## src/rtl/instr_fetch_unit_if.sv

```systemverilog
// Fetch-unit bus bundle: instruction-memory handshake, execute redirect and decode-side outputs.
// master = fetch unit, slave = surrounding pipeline / memory.
interface instr_fetch_unit_if #(
  parameter int AW = 32
);
  logic          imem_req;
  logic [AW-1:0] imem_addr;
  logic          imem_ack;
  logic [31:0]   imem_rdata;
  logic          stall;
  logic          id_ready;
  logic          branch_taken;
  logic [AW-1:0] branch_target;
  logic          instr_valid;
  logic [31:0]   instr;
  logic [3:0]    opcode;
  logic [3:0]    rd;
  logic [3:0]    rs1;
  logic [3:0]    rs2;
  logic [15:0]   imm;
  logic [AW-1:0] instr_pc;

  modport master (
    output imem_req, imem_addr, instr_valid, instr, opcode, rd, rs1, rs2, imm, instr_pc,
    input  imem_ack, imem_rdata, stall, id_ready, branch_taken, branch_target
  );

  modport slave (
    input  imem_req, imem_addr, instr_valid, instr, opcode, rd, rs1, rs2, imm, instr_pc,
    output imem_ack, imem_rdata, stall, id_ready, branch_taken, branch_target
  );
endinterface

```

## src/rtl/instr_fetch_unit.sv

```systemverilog
// Instruction fetch stage: PC, single-outstanding imem handshake, instruction register and field split.
// Optional IFU_MISALIGN_TRAP_EN: misaligned branch targets raise a sticky fetch_fault_o and park the unit.
module instr_fetch_unit #(
  parameter int              AW        = 32,
  parameter logic [AW-1:0]   RESET_PC  = '0,
  parameter logic [31:0]     NOP_INSTR = 32'h4000_0000
) (
  input  logic               clk_i,
  input  logic               rst_n_i,
`ifdef IFU_MISALIGN_TRAP_EN
  output logic               fetch_fault_o,
`endif
  instr_fetch_unit_if.master bus
);

  // state   | meaning
  // S_IDLE  | one cycle after reset release; parked here after a fetch fault
  // S_FETCH | request outstanding or about to be raised for pc
  // S_VALID | instruction register holds a live word waiting for decode
  typedef enum logic [1:0] {
    S_IDLE  = 2'd0,
    S_FETCH = 2'd1,
    S_VALID = 2'd2
  } state_e;

  state_e        state_q, state_d;
  logic [AW-1:0] pc_q, pc_d;
  logic [AW-1:0] addr_q, addr_d;
  logic [AW-1:0] instr_pc_q, instr_pc_d;
  logic [31:0]   instr_q, instr_d;
  logic          req_q, req_d;
  logic          valid_q, valid_d;
  logic          kill_q, kill_d;
  logic          fault_q, fault_d;

  logic          ack_w;
  logic          consume_w;
  logic          misalign_w;
  logic [AW-1:0] target_w;

  // An ack only counts against a request we actually have outstanding.
  assign ack_w     = req_q & bus.imem_ack;
  assign consume_w = bus.id_ready & ~bus.stall;

`ifdef IFU_MISALIGN_TRAP_EN
  assign misalign_w = |bus.branch_target[1:0];
  assign target_w   = bus.branch_target;
`else
  assign misalign_w = 1'b0;
  assign target_w   = bus.branch_target & ~AW'(3);
`endif

  always_comb begin
    state_d    = state_q;
    pc_d       = pc_q;
    addr_d     = addr_q;
    instr_pc_d = instr_pc_q;
    instr_d    = instr_q;
    req_d      = req_q;
    valid_d    = valid_q;
    kill_d     = kill_q;
    fault_d    = fault_q;

    if (bus.branch_taken && misalign_w) begin
      fault_d = 1'b1;
      state_d = S_IDLE;
      req_d   = 1'b0;
      valid_d = 1'b0;
      instr_d = NOP_INSTR;
      kill_d  = 1'b0;
    end else begin
      case (state_q)
        S_IDLE: begin
          if (bus.branch_taken) pc_d = target_w;
          if (!fault_q) state_d = S_FETCH;
        end
        S_FETCH: begin
          if (!req_q) begin
            req_d  = 1'b1;
            addr_d = pc_q;
          end
          if (ack_w) begin
            req_d = 1'b0;
            if (bus.branch_taken) begin
              pc_d   = target_w;
              kill_d = 1'b0;
            end else if (kill_q) begin
              kill_d = 1'b0;
            end else begin
              instr_d    = bus.imem_rdata;
              instr_pc_d = pc_q;
              pc_d       = pc_q + AW'(4);
              valid_d    = 1'b1;
              state_d    = S_VALID;
            end
          end else if (bus.branch_taken) begin
            // Request already on the bus keeps its address; its data is dropped on return.
            pc_d   = target_w;
            kill_d = 1'b1;
          end
        end
        S_VALID: begin
          if (bus.branch_taken) begin
            pc_d    = target_w;
            valid_d = 1'b0;
            instr_d = NOP_INSTR;
            state_d = S_FETCH;
          end else if (consume_w) begin
            valid_d = 1'b0;
            instr_d = NOP_INSTR;
            state_d = S_FETCH;
          end
        end
        default: state_d = S_IDLE;
      endcase
    end
  end

  always_ff @(posedge clk_i) begin
    if (!rst_n_i) begin
      state_q    <= S_IDLE;
      pc_q       <= RESET_PC;
      addr_q     <= RESET_PC;
      instr_pc_q <= '0;
      instr_q    <= NOP_INSTR;
      req_q      <= 1'b0;
      valid_q    <= 1'b0;
      kill_q     <= 1'b0;
      fault_q    <= 1'b0;
    end else begin
      state_q    <= state_d;
      pc_q       <= pc_d;
      addr_q     <= addr_d;
      instr_pc_q <= instr_pc_d;
      instr_q    <= instr_d;
      req_q      <= req_d;
      valid_q    <= valid_d;
      kill_q     <= kill_d;
      fault_q    <= fault_d;
    end
  end

  assign bus.imem_req    = req_q;
  assign bus.imem_addr   = addr_q;
  assign bus.instr_valid = valid_q;
  assign bus.instr       = instr_q;
  assign bus.instr_pc    = instr_pc_q;
  assign bus.opcode      = instr_q[31:28];
  assign bus.rd          = instr_q[27:24];
  assign bus.rs1         = instr_q[23:20];
  assign bus.rs2         = instr_q[19:16];
  assign bus.imm         = instr_q[15:0];

`ifdef IFU_MISALIGN_TRAP_EN
  assign fetch_fault_o = fault_q;
`endif

endmodule
```

## src/flat_wrapper.sv

```systemverilog
// flat-port wrapper written by rule: the top's interface ports become plain ports
module instr_fetch_unit_flat 
#(
  parameter int              AW        = 32,
  parameter logic [AW-1:0]   RESET_PC  = '0,
  parameter logic [31:0]     NOP_INSTR = 32'h4000_0000
)
  (clk_i, rst_n_i, bus_imem_req, bus_imem_addr, bus_instr_valid, bus_instr, bus_opcode, bus_rd, bus_rs1, bus_rs2, bus_imm, bus_instr_pc, bus_imem_ack, bus_imem_rdata, bus_stall, bus_id_ready, bus_branch_taken, bus_branch_target);
  instr_fetch_unit_if #(.AW(AW)) bus_i ();
  input  logic clk_i;
  input  logic rst_n_i;
  output wire logic [$bits(bus_i.imem_req)-1:0] bus_imem_req;
  output wire logic [$bits(bus_i.imem_addr)-1:0] bus_imem_addr;
  output wire logic [$bits(bus_i.instr_valid)-1:0] bus_instr_valid;
  output wire logic [$bits(bus_i.instr)-1:0] bus_instr;
  output wire logic [$bits(bus_i.opcode)-1:0] bus_opcode;
  output wire logic [$bits(bus_i.rd)-1:0] bus_rd;
  output wire logic [$bits(bus_i.rs1)-1:0] bus_rs1;
  output wire logic [$bits(bus_i.rs2)-1:0] bus_rs2;
  output wire logic [$bits(bus_i.imm)-1:0] bus_imm;
  output wire logic [$bits(bus_i.instr_pc)-1:0] bus_instr_pc;
  input wire logic [$bits(bus_i.imem_ack)-1:0] bus_imem_ack;
  input wire logic [$bits(bus_i.imem_rdata)-1:0] bus_imem_rdata;
  input wire logic [$bits(bus_i.stall)-1:0] bus_stall;
  input wire logic [$bits(bus_i.id_ready)-1:0] bus_id_ready;
  input wire logic [$bits(bus_i.branch_taken)-1:0] bus_branch_taken;
  input wire logic [$bits(bus_i.branch_target)-1:0] bus_branch_target;
  assign bus_imem_req = bus_i.imem_req;
  assign bus_imem_addr = bus_i.imem_addr;
  assign bus_instr_valid = bus_i.instr_valid;
  assign bus_instr = bus_i.instr;
  assign bus_opcode = bus_i.opcode;
  assign bus_rd = bus_i.rd;
  assign bus_rs1 = bus_i.rs1;
  assign bus_rs2 = bus_i.rs2;
  assign bus_imm = bus_i.imm;
  assign bus_instr_pc = bus_i.instr_pc;
  assign bus_i.imem_ack = bus_imem_ack;
  assign bus_i.imem_rdata = bus_imem_rdata;
  assign bus_i.stall = bus_stall;
  assign bus_i.id_ready = bus_id_ready;
  assign bus_i.branch_taken = bus_branch_taken;
  assign bus_i.branch_target = bus_branch_target;
  instr_fetch_unit #(.AW(AW), .RESET_PC(RESET_PC), .NOP_INSTR(NOP_INSTR)) u_core (.clk_i(clk_i), .rst_n_i(rst_n_i), .bus(bus_i));
endmodule
```

## config.mk

```make
export PLATFORM = ihp-sg13g2
export DESIGN_NAME = instr_fetch_unit_flat
export DESIGN_NICKNAME = d
export VERILOG_FILES = /design/src/rtl/instr_fetch_unit_if.sv /design/src/rtl/instr_fetch_unit.sv /design/src/flat_wrapper.sv
export SDC_FILE = /design/constraint.sdc
export NUM_CORES = 1
export LEC_CHECK = 0
export BUFFER_PORTS_ARGS = -buffer_cell sg13g2_buf_2
export CORE_MARGIN = 20
export CORE_UTILIZATION = 45
export DETAILED_ROUTE_END_ITERATION = 10
export HOLD_SLACK_MARGIN = 0.12
export PLACE_DENSITY = 0.78
export SLEW_MARGIN = 40
export SYNTH_ARGS = -nofsm -noshare
export SYNTH_HDL_FRONTEND = slang
export SYNTH_SLANG_ARGS = --single-unit
```

## constraint.sdc

```tcl
create_clock -name clk_i -period 1.9 [get_ports clk_i]
set_clock_uncertainty 0.1 [all_clocks]
set_input_delay 0.285 -clock clk_i [delete_from_list [all_inputs] [get_ports clk_i]]
set_output_delay 0.285 -clock clk_i [all_outputs]
set_load 0.01 [all_outputs]
```

### After elaboration in Yosys (flattened, before gate mapping)

Cells that the tools add are included.

* flip-flop bits (word level): 133
* input bits: 70
* output and inout bits: 130
* logic and storage cells: 59

* add/subtract/negate cells: 1
* equality and inequality tests: 7
* multiplexer cells: 26
* bitwise operators: 6
* reduce and logical (&&, ||, !) cells: 11

Operators by type and width (number)
* 2-to-1 mux 32 bit: 9
* one-hot mux 32 bit (2 select lines): 2
* adder 32 x 3 -> 32 bit, second input constant: 1
* 2-to-1 mux 2 bit: 5
* 2-to-1 mux 1 bit: 8
* AND reduction 4 bit: 2
* one-hot mux 2 bit (3 select lines): 1
* AND reduction 2 bit: 3
* nonzero test 2 bit: 3
* AND reduction 5 bit: 1
* != test 2 bit, second input constant: 2
* != test 4 bit, second input constant: 1
* NOT 1 bit: 4
* != test 3 x 2 -> 1 bit, second input constant: 1
* AND 1 bit: 2
* equality test 2 x 1 -> 1 bit, second input constant: 1
* equality test 2 bit, second input constant: 1
* zero test 2 bit: 1
* != test 2 x 1 -> 1 bit, second input constant: 1
* one-hot mux 1 bit (2 select lines): 1
* OR reduction 2 bit: 1

### Depth between registers and ports, before layout

Gate-level depths: netlist (run 1).

* depth in word-level cells: 5
* gate-level depth with buffers: 10
* gate-level depth less buffers: 6

### Least setup slack after synthesis (run 1)

Ideal clock, no wire load.

* path kind: input to register
* start: input bus_imem_ack
* end: register u_core.instr_q[10] (netlist: u_core.bus.instr[10])
* setup time: 0.124 ns
* data arrival time: 1.226 ns
* data required time: 1.676 ns
* setup slack: 0.450 ns
* cell stages on the path: 10
* buffers on the path: 4
* path through: nand3b_1 buf_2 nor3_2 nand2_1 buf_2 a21o_1 buf_2 buf_2 a22oi_1 nor2_1

* longest elaborated chain between the ends: 3

Ends and longest elaborated chain
* start, declared: line flat_wrapper.sv:22 `input wire logic [$bits(bus_i.imem_ack)-1:0] bus_imem_ack;`
* AND 1 bit: line instr_fetch_unit.sv:42 `assign ack_w = req_q & bus.imem_ack;`
* != test 2 x 1 -> 1 bit (no line)
* AND reduction 5 bit (no line)
* end signal, assigned: line instr_fetch_unit.sv:135 `instr_q <= instr_d;`
* end, declared: line instr_fetch_unit.sv:30 `logic [31:0] instr_q, instr_d;`

No other way between the ends.
A chain may end at the register's enable or synchronous reset.

### Worst setup path in the final report (run 1)

* start: input bus_imem_ack
* end: register u_core.pc_q[16]

* longest elaborated chain between the ends: 3
* elaborated cells between the ends (all ways): 5
* those cells by class: 1 x eq/ne; 2 x mux; 1 x bitwise; 1 x reduce/logical

Ends and longest elaborated chain
* AND 1 bit (*): line instr_fetch_unit.sv:42
* != test 4 bit (no line) or 2-to-1 mux 32 bit (tied branches)
* AND reduction 2 bit (no line) or one-hot mux 32 bit (2 select lines) (tied branches)
* end signal, assigned: line instr_fetch_unit.sv:132 `pc_q <= pc_d;`
* end, declared: line instr_fetch_unit.sv:27 `logic [AW-1:0] pc_q, pc_d;`

Every way passes the cells marked *; elsewhere a longest branch is shown, timed or not.

==> qor.yml, run 1 <==
outcome:
  status: "complete, but fails checks"
  violations: "fanout limit"
yosys:
  ys_warn_count: 1
  synth_comb_area_leader: "simple AND/OR/NAND/NOR gates"
  yosys.area_share.simple_pct: 22.35
  synthDistinctLibCells: 31
  syn_inst: 742
  synthMuxAreaShare_pct: 0
  ys_ff_latch: 133
  synth_ff_type: "dfrbpq_1"
  synth_area_um2: 11920
  synth_seq_area_share_pct: 54.67
  synthXorXnorAreaFrac_pct: 0
  synth_common_cells: "dfrbpq_1 (133), nand2_1 (123), a21oi_1 (84)"
  synth_most_common_cell: "dfrbpq_1"
  synth_area_leaders: "dfrbpq_1 (55%), nand2_1 (7.5%), a21oi_1 (6.4%), a22oi_1 (4.3%), buf_1 (4.1%)"
  postSynthAreaPerCell_um2: 16.06
  synth_top_cell_area_share_pct: 54.67
  synth_compound_area_share_pct: 15.35
  yosysTopAreaCell: "dfrbpq_1"
setup_path:
  cp.arrival_ps: 1920
  timing.critical_path.to: "u_core.pc_q[16]"
  reg2regPathDepth: 6
  worstSetupStartpointType: "primary input"
  crit_path_start: "bus_imem_ack"
  path_class: "primary input to register"
  endpoint_kind: "register"
  worst-path-max-fanout: 6
  worstReg2RegStart: "u_core.state_q[1]"
  rrSetupSlack_ps: 250
  crit_required_ps: 2030
  reg2reg_to: "u_core.pc_q[16]"
global_route:
  grt_pass1_wl_mm: 46.83
  antenna_found_initial: 0
  grt_max_degree: 17
  grt_overflow: 0
  track_usage_pct: 9.931
  grt_pass1_vias: 6669
hold_path:
  holdCritPathClass: "primary input to register"
sta:
  period_minus_slack_ps: 1784
  drv_slew: 0
  worstMarginPinSlew_ps: 544.4
  drv_fanout: 1
  hold_violations: 0
  period_share_pct: 93.88
  setup_ws_ps: 116.2
  finalSetupViolations: 0
  slew_headroom_pct: 78.29
  tns_ps: 0
  timing.fmax_mhz: 560.6
  rsz0062_at_grt: "false"
detailed_routing:
  drtIter0Drc: 442
  wl_per_cell_um: 26.54
  wl_mm: 31.03
  via_per_inst: 5.613
  ant_nets: 0
  drcViolationCount: 0
  vias: 6562
  drtPass1Iterations: 4
floorplan:
  row_count: 42
  tap_cells: 0
  die_h_um: 202.7
  start_util_pct: 46.27
  die_x_um: 202.7
  fp.dieArea_um2: 41110
  coreArea_um2: 25760
  io_pins: 200
final_layout:
  fill_cells: 1253
  fin_util_pct: 65.91
  layout.nets: 1236
  diodes: 0
  drive_gt1_share_pct: 22.24
  area_delta_synth_final_pct: 42.44
place:
  hpwl_mm: 22.74
  gp_congestion: 0.6275
  portBuffers: 197
  pre_cts_ws_ps: 187.1
clocking:
  cts_made_buffers: 49
  postCtsSetupBuffers: 0
  cts_root_buf: "buf_8"
  cts_sinks: 133
  cts_tree: "done"
  path_clk_slew_ps: 20
  ctsHtreeMaxLevel: 5
  cts_buffer_depth: 3
  clock_latency_ps: 370
power_and_ir_drop:
  seq_power_share_pct: 49.8
  power_frac_comb_pct: 5.6
  intPower_uw: 6599
  ir_drop_uv: 6498
  powerDensity_nw_per_um2: 466.3
  leakagePower_uw: 0.6741
  p_switching_uw: 1318
  sw_frac_of_total_pct: 16.64
  clock_power_share_pct: 44.6
flow_run:
  maxCapViolCount: 0
worst max-delay path, stage by stage:
cell and delay [ps]:
dlygate4sd3_1 360, buf_2 90, nand3b_1 250, nor3_1 220
nand2b_1 150, nor3_1 280, a221oi_1 150, nor3_1 110
through the flow:
stage | cells | cell area [um2] | power (uW) | hold WS [ps]
after global placement | 1054 | 14450 | 4315 | 185.0
after floorplan | 874 | 12880 | 4172 | 169.5
after global routing | 1169 | 16980 | 8146 | 132.7
final | 1169 | 16980 | 7917 | 140.3
after detailed placement | 1054 | 14450 | 4323 | 187.8
after CTS | 1169 | 16980 | 7937 | 121.6
metal layers:
metal   vias up  GRT usage, %  wire (um)
Metal1     3338             -          -
Metal2     2986         25.04      15750
Metal3      236         15.24      13660
Metal4        2        0.5884       1592
Metal5        -             0         21
sequential cells by signal, indices dropped and copies added (netlist names):
register	count
u_core.bus.instr_valid	1
u_core.bus.imem_addr	32
u_core.bus.instr	32
u_core.kill_q	1
u_core.state_q	2
u_core.bus.imem_req	1
u_core.bus.instr_pc	32
u_core.pc_q	32
repair_timing:
action,4_1_cts,5_1_grt
endpoints found under the hold margin,61,0
hold buffers,61,0
gates resized for setup,0,0
worst min path at each step:
stage / from / endpoint / slack, ps / cells after the start
2_1_floorplan: u_core.pc_q[0] / u_core.pc_q[0] / 170 / 1
3_3_place_gp: u_core.bus.instr_pc[27] / u_core.bus.instr_pc[27] / 190 / 2
3_5_place_dp: u_core.bus.instr_pc[11] / u_core.bus.instr_pc[11] / 190 / 2
4_1_cts: bus_branch_target[5] / u_core.pc_q[5] / 120 / 5
5_1_grt: bus_branch_target[4] / u_core.pc_q[4] / 130 / 5
6_report: bus_branch_target[5] / u_core.pc_q[5] / 140 / 5
cells by family (layout without fill, tap and decap cells):
kind of cell,Yosys count,count (layout)
compound gates,185,185
buf+inv,114,409
flops,133,133
other cells,1,133
simple gates,309,309
power groups by stage:
stage | clock [uW] | combinational [uW] | sequential, uW
2_1_floorplan | 0 | 224 | 3950
3_3_place_gp | 0 | 347 | 3970
3_5_place_dp | 0 | 353 | 3970
4_1_cts | 3560 | 434 | 3940
5_1_grt | 3710 | 485 | 3950
6_report | 3530 | 443 | 3940
layout by cell type, fill, tap and decap left out, types with 9 or more instances in the layout:
| cell type | count |
|---|---|
| a22oi_1 | 47 |
| buf_16 | 16 |
| buf_8 | 33 |
| o21ai_1 | 40 |
| nor3_1 | 16 |
| inv_1 | 20 |
| buf_2 | 203 |
| nand2b_1 | 40 |
| dlygate4sd3_1 | 61 |
| a221oi_1 | 9 |
| and2_1 | 11 |
| nand4_1 | 10 |
| dfrbpq_1 | 133 |
| buf_1 | 76 |
| tiehi | 133 |
| nand2_1 | 123 |
| a21oi_1 | 84 |
| nand3_1 | 10 |
| nor2_1 | 52 |
cell type report:
class	count	area, um2	area share (%)
Tie cell	133	965.3	5.686
Clock inverter	5	27.22	0.1603
Multi-Input combinational cell	494	4494	26.47
Timing Repair Buffer	340	3389	19.96
Clock buffer	49	1504	8.860
Sequential cell	133	6516	38.38
Inverter	15	81.65	0.4809
(Power assumes the default switching activity.)
==> run 2: changes to the inputs <==
--- a/config.mk
+++ b/config.mk
@@ -6,11 +6,13 @@
 export NUM_CORES = 1
 export LEC_CHECK = 0
 export BUFFER_PORTS_ARGS = -buffer_cell sg13g2_buf_2
+export CELL_PAD_IN_SITES_DETAIL_PLACEMENT = 0
+export CELL_PAD_IN_SITES_GLOBAL_PLACEMENT = 2
 export CORE_MARGIN = 20
-export CORE_UTILIZATION = 45
+export CORE_UTILIZATION = 34
 export DETAILED_ROUTE_END_ITERATION = 10
 export HOLD_SLACK_MARGIN = 0.12
-export PLACE_DENSITY = 0.78
+export PLACE_DENSITY = 0.89
 export SLEW_MARGIN = 40
 export SYNTH_ARGS = -nofsm -noshare
 export SYNTH_HDL_FRONTEND = slang
==> qor.yml, run 2 (same netlist as run 1, synthesis figures left out) <==
outcome:
  status: "complete, but fails checks"
  violations: "fanout limit"
clocking:
  cts_root_buf: "buf_8"
  ctsHtreeMaxLevel: 5  # unchanged
  cts_buffer_depth: 3  # unchanged
  cts_sinks: 133  # unchanged
  ctsResizeCount: 0  # unchanged
  path_clk_slew_ps: 20  # about the same
  clock_latency_ps: 380  # about the same
  cts_tree: "done"
  cts_made_buffers: 49  # unchanged
setup_path:
  critPathBufInv: 3  # +1
  crit_required_ps: 2060  # +30 ps
  worstSetupStartpointType: "register"
  slowest_stage: "dlygate4sd3_1"
  worst-path-max-fanout: 7  # +1
  crit_chain: "inv_1 -> nand2_1 -> nor3_1 -> a21o_1 -> buf_1 -> nor2b_1 -> o21ai_1 -> dlygate4sd3_1"
  path_delay_family: "buffers and inverters"
  cp.arrival_ps: 1930  # about the same
  critical-path-max-stage-delay_ps: 380  # +20 ps
  endpoint_kind: "register"
  path_class: "register to register"
power_and_ir_drop:
  p_switching_uw: 1333  # +1.2%
  sw_frac_of_total_pct: 16.78  # +0.14 points
  clock_power_share_pct: 44.7  # about the same
  seq_power_share_pct: 49.6  # -0.2 points
  power_uw: 7944  # +0.34%
  leakagePower_uw: 1.153  # +71%
  intPower_uw: 6610  # +0.17%
  powerDensity_nw_per_um2: 463.8  # -0.55%
  power_frac_comb_pct: 5.7  # about the same
  ir_drop_uv: 12000  # +85%
global_route:
  track_usage_pct: 7.985  # -1.9 points
  grt_pass1_wl_mm: 46.46  # -0.78%
  antenna_found_initial: 0  # unchanged
  grt_overflow: 0  # unchanged
  grt_max_degree: 17  # unchanged
  grt_pass1_vias: 6621  # -0.72%
detailed_routing:
  ant_nets: 0  # unchanged
  wl_mm: 31.45  # +1.4%
  drtPass1Iterations: 4  # unchanged
  drtIter0Drc: 318  # -28%
  via_per_inst: 5.251  # -6.5%
  vias: 6201  # -5.5%
  drcViolationCount: 0  # unchanged
  wl_per_cell_um: 26.63  # +0.34%
floorplan:
  io_pins: 200  # unchanged
  coreArea_um2: 33880  # +32%
  tap_cells: 0  # unchanged
  start_util_pct: 35.18  # -11 points
  die_x_um: 227.2  # +12%
  die_h_um: 227.2  # +12%
  row_count: 48  # +14%
  fp.dieArea_um2: 51630  # +26%
place:
  hpwl_mm: 24.07  # +5.8%
  gp_congestion: 0.6042  # -3.7%
  portBuffers: 197  # unchanged
  dp_cells: 1063  # +0.85%
  pre_cts_ws_ps: 190.7  # +3.579 ps
sta:
  hold_violations: 0  # unchanged
  tns_ps: 0  # unchanged
  drv_fanout: 1  # unchanged
  timing.fmax_mhz: 564.8  # +0.75%
  worstMarginPinSlew_ps: 564.3  # +19.98 ps
  period_minus_slack_ps: 1771  # -13.29 ps
  setup_ws_ps: 129.5  # +13.29 ps
  slew_headroom_pct: 77.49  # -0.80 points
  drv_slew: 0  # unchanged
  finalSetupViolations: 0  # unchanged
  period_share_pct: 93.19  # -0.70 points
  rsz0062_at_grt: "false"
hold_path:
  holdCritPathClass: "primary input to register"
final_layout:
  drive_gt1_share_pct: 22.78  # +0.54 points
  final_cell_mix: "buf_2 (208), dfrbpq_1 (133), tiehi (133), nand2_1 (123), a21oi_1 (84)"
  layout_commonest_cell: "buf_2"
  fill_cells: 1988  # +59%
  layout.nets: 1248  # +0.97%
  fin_cells: 1181  # +1.0%
  area_delta_synth_final_pct: 43.72
  diodes: 0  # unchanged
flow_run:
  maxCapViolCount: 0  # unchanged
-- run 2: area by class of cell --
type	instances	area, um2	area share [%]
clock inverter	5	27.22	0.1589
multi-input combinational	494	4494	26.24
sequential	133	6516	38.04
clock buffer	49	1504	8.781
inverter	15	81.65	0.4766
timing repair buffer	352	3542	20.68
tie	133	965.3	5.635
-- run 2: what timing repair did --
item	in CTS	in global routing
endpoints found under the hold margin	60	0
setup buffers	0	2
hold buffers	62	0
endpoints found under the setup margin	0	1
-- run 2: worst min-delay path, delay by kind of cell --
family | cells | cell delay (ps)
buffers and inverters | 1 | 70
AND/OR/NAND/NOR | 2 | 80
AO/OA/AOI/OAI | 2 | 140
-- run 2: layer usage --
| metal | part of all wire [%] | track usage (%) | vias up | wire, um |
|---|---|---|---|---|
| Metal1 | - | - | 3362 | - |
| Metal2 | 51 | 18.88 | 2748 | 15950 |
| Metal3 | 47 | 13.39 | 91 | 14780 |
| Metal4 | 2.3 | 0.2648 | 0 | 726 |
| Metal5 | 0 | 0 | - | 0 |
-- run 2: power by group through the flow --
stage	clock, uW	combinational, uW	sequential (uW)
finish	3550	455	3940
global route	3760	502	3950
CTS	3590	453	3940
detailed placement	0	372	3970
global placement	0	370	3970
floorplan	0	224	3950
-- run 2: final timing paths --
| path | slack [ps] | end | from | depth (start not counted) |
|---|---|---|---|---|
| hold / removal | 140 | u_core.pc_q[4] | bus_branch_target[4] | 5 |
| hold reg to reg | 180 | u_core.pc_q[0] | u_core.pc_q[0] | 1 |
| setup reg to reg | 130 | u_core.bus.instr[30] | u_core.state_q[0] | 8 |
| setup / recovery | 130 | u_core.bus.instr[30] | u_core.state_q[0] | 8 |
-- run 2: metrics by stage --
stage	cell area (um2)	util [%]	hold WS, ps
after floorplan	12880	-	169.5
after global placement	14560	42.99	185.6
after detailed placement	14560	42.99	182.9
after CTS	17110	50.50	125.0
after global routing	17130	50.56	137.8
final	17130	50.56	135.2
==> run 3: changes to the inputs <==
--- a/config.mk
+++ b/config.mk
@@ -5,6 +5,7 @@
 export SDC_FILE = /design/constraint.sdc
 export NUM_CORES = 1
 export LEC_CHECK = 0
+export ABC_AREA = 1
 export BUFFER_PORTS_ARGS = -buffer_cell sg13g2_buf_2
 export CELL_PAD_IN_SITES_DETAIL_PLACEMENT = 0
 export CELL_PAD_IN_SITES_GLOBAL_PLACEMENT = 2
@@ -12,7 +13,7 @@
 export CORE_UTILIZATION = 34
 export DETAILED_ROUTE_END_ITERATION = 10
 export HOLD_SLACK_MARGIN = 0.12
-export PLACE_DENSITY = 0.89
+export PLACE_DENSITY = 0.9
 export SLEW_MARGIN = 40
 export SYNTH_ARGS = -nofsm -noshare
 export SYNTH_HDL_FRONTEND = slang
==> qor.yml, run 3 <==
detailed_routing:
  wl_metal2_mm: 14.61  # -8.4%
  drtPass1Iterations: 4  # unchanged
  drcViolationCount: 0  # unchanged
  drtIter0Drc: 229  # -28%
  wl_per_cell_um: 24.11  # -9.5%
  wl_mm: 28.77  # -8.5%
  metal3WireLength_mm: 13.92  # -5.8%
  via_per_inst: 5.040  # -4.0%
  wl_metal4_um: 233  # -68%
  ant_nets: 0  # unchanged
  vias: 6013  # -3.0%
clocking:
  cts_tree: "done"
  ctsHtreeMaxLevel: 5  # unchanged
  cts_root_buf: "buf_8"
  postCtsSetupBuffers: 0  # unchanged
  cts_buffer_depth: 3  # unchanged
  clock_latency_ps: 370  # about the same
  cts_sinks: 133  # unchanged
  path_clk_slew_ps: 20  # about the same
  cts_made_buffers: 49  # unchanged
place:
  gp_congestion: 0.6093  # +0.84%
  portBuffers: 197  # unchanged
  hpwl_mm: 22.56  # -6.3%
final_layout:
  seqCellArea_um2: 6516  # unchanged
  diodes: 0  # unchanged
  fin_util_pct: 50.30  # -0.27 points
  layout.nets: 1260  # +0.96%
  fill_cells: 2012  # +1.2%
  layout_commonest_cell: "buf_2"
  final_cell_mix: "buf_2 (203), dfrbpq_1 (133), tiehi (133), o21ai_1 (104), a21oi_1 (101)"
  area_delta_synth_final_pct: 43.27
  drive_gt1_share_pct: 23.55  # +0.78 points
  multi_input_area_um2: 4055  # -9.8%
yosys:
  yosysTopAreaCell: "dfrbpq_1"
  ys_warn_count: 1  # unchanged
  synth_common_cells: "dfrbpq_1 (133), o21ai_1 (104), a21oi_1 (101)"
  postSynthAreaPerCell_um2: 15.77  # -1.8%
  synth_most_common_cell: "dfrbpq_1"
  synth_area_um2: 11860  # -0.47%
  syn_inst: 752  # +1.3%
  synthDistinctLibCells: 33  # +6.5%
  synth_ff_type: "dfrbpq_1"
  synth_seq_area_share_pct: 54.93  # +0.26 points
  synth_top_cell_area_share_pct: 54.93  # +0.26 points
  synth_area_leaders: "dfrbpq_1 (55%), o21ai_1 (8.0%), a21oi_1 (7.7%), inv_1 (3.9%), buf_1 (3.7%)"
  ys_ff_latch: 133  # unchanged
setup_path:
  slowest_stage: "dlygate4sd3_1"
  rrSetupSlack_ps: 140  # about the same
  crit_chain: "dlygate4sd3_1 -> buf_2 -> inv_1 -> nor3_2 -> buf_1 -> inv_2 -> nor3_1 -> nand2_1 -> nor2_1 -> o21ai_1 -> nand2_1 -> dlygate4sd3_1 -> a21oi_1"
  crit_required_ps: 2050  # about the same
  endpoint_kind: "register"
  worstSetupStartpointType: "primary input"
  crit_path_start: "bus_imem_ack"
  critPathBufInv: 6  # +3
  worst-path-max-fanout: 4  # -3
  cp.arrival_ps: 1980  # +50 ps
  critical-path-max-stage-delay_ps: 360  # -20 ps
  worstReg2RegStart: "u_core.pc_q[4]"
  path_delay_family: "buffers and inverters"
  path_class: "primary input to register"
sta:
  drv_slew: 0  # unchanged
  rsz0062_at_grt: "false"
  hold_violations: 0  # unchanged
  worstMarginPinSlew_ps: 479.8  # -84.48 ps
  finalSetupViolations: 0  # unchanged
  drv_fanout: 1  # unchanged
  period_share_pct: 96.42  # +3.2 points
  timing.fmax_mhz: 545.9  # -3.4%
  slew_headroom_pct: 80.86  # +3.4 points
  period_minus_slack_ps: 1832  # +61.46 ps
  tns_ps: 0  # unchanged
floorplan:
  die_h_um: 226.8  # -0.19%
  coreArea_um2: 33790  # -0.26%
  tap_cells: 0  # unchanged
  fp.dieArea_um2: 51430  # -0.39%
  io_pins: 200  # unchanged
  die_x_um: 226.8  # -0.19%
  row_count: 48  # unchanged
  start_util_pct: 35.11  # -0.076 points
global_route:
  grt_max_degree: 17  # unchanged
  antenna_found_initial: 0  # unchanged
  grt_overflow: 0  # unchanged
  grt_pass1_vias: 6456  # -2.5%
  track_usage_pct: 7.427  # -0.56 points
  grt_pass1_wl_mm: 43.61  # -6.1%
outcome:
  violations: "fanout limit"
  status: "complete, but fails checks"
power_and_ir_drop:
  leakagePower_uw: 1.150  # -0.27%
  powerDensity_nw_per_um2: 474.3  # +2.3%
  ir_drop_uv: 5761  # -52%
flow_run:
  maxCapViolCount: 0  # unchanged
hold_path:
  holdCritPathClass: "primary input to register"
  holdCritStartpoint: "bus_id_ready"
run 3: cell types whose count changed after synthesis, sizes merged, moves of 7 or more:
cell | previous run | this run
a21oi | 84 | 103
a22oi | 47 | 34
and2 | 11 | 2
buf | 99 | 84
inv | 15 | 91
nand2 | 124 | 64
nand2b | 40 | 12
nand3 | 10 | 19
nand4 | 10 | 2
nor2 | 53 | 61
nor4 | 9 | 2
o21ai | 40 | 104
run 3: worst register-to-register path: cells and delay by family, from the launching register on:
kind	cells	stage delay [ps]
flops	1	230
compound gates	2	100
buf+inv	2	490
simple gates	7	720
run 3: timing repair:
action,4_1_cts,5_1_grt
hold endpoints to repair,61,0
setup endpoints to repair,0,2
resized for setup,0,3
hold buffers,61,0
run 3: path summary, 6_finish.rpt:
check | to | cells past startpoint
max | u_core.pc_q[16] | 13
min | u_core.state_q[1] | 4
max reg2reg | u_core.pc_q[16] | 11
min reg2reg | u_core.bus.imem_addr[17] | 2
run 3: kinds of logic (layout without fill, tap and decap cells):
kind of cell | after synthesis | after routing | share of synthesized area (%)
AOI/OAI and AO/OA | 257 | 257 | 20.90
xor gates and xnor gates | 3 | 3 | 0.3671
buffers and inverters | 175 | 484 | 10.83
DFF | 133 | 133 | 54.93
muxes | 1 | 1 | 0.1530
other | 1 | 133 | 0.06119
and+or+nand+nor | 182 | 182 | 12.76
run 3: power breakdown:
part / internal, uW / switching [uW] / total [uW]
registers: 3950 / 59.2 / 4010
logic: 244 / 281 / 525
clock network: 2500 / 1030 / 3530
total: 6690 / 1370 / 8060
run 3: area by class of cell:
type / count / share of cell area [%]
multi-input combinational: 443 / 23.86
timing repair buffer: 339 / 20.08
clock inverter: 5 / 0.1601
inverter: 91 / 3.032
clock buffer: 49 / 8.850
sequential: 133 / 38.34
tie: 133 / 5.680
run 3: metrics by stage:
| step | std cells | area (um2) | hold WS, ps | setup WS [ps] | power (uW) |
|---|---|---|---|---|---|
| 2_1_floorplan | 884 | 12820 | 170.6 | 576.5 | 4278 |
| 3_3_place_gp | 1078 | 14460 | 176.7 | 303.0 | 4478 |
| 3_5_place_dp | 1078 | 14460 | 176.9 | 296.2 | 4483 |
| 4_1_cts | 1193 | 16990 | 124.3 | 6.612 | 8121 |
| 5_1_grt | 1193 | 17000 | 141.3 | 16.30 | 8350 |
| 6_report | 1193 | 17000 | 129.1 | 68.01 | 8061 |
run 3: metal layers:
| metal | up-vias | track usage (%) | share of wire (%) |
|---|---|---|---|
| Metal1 | 3351 | - | - |
| Metal2 | 2621 | 17.22 | 51 |
| Metal3 | 41 | 12.91 | 48 |
| Metal4 | 0 | 0 | 0.81 |
| Metal5 | - | 0 | 0 |
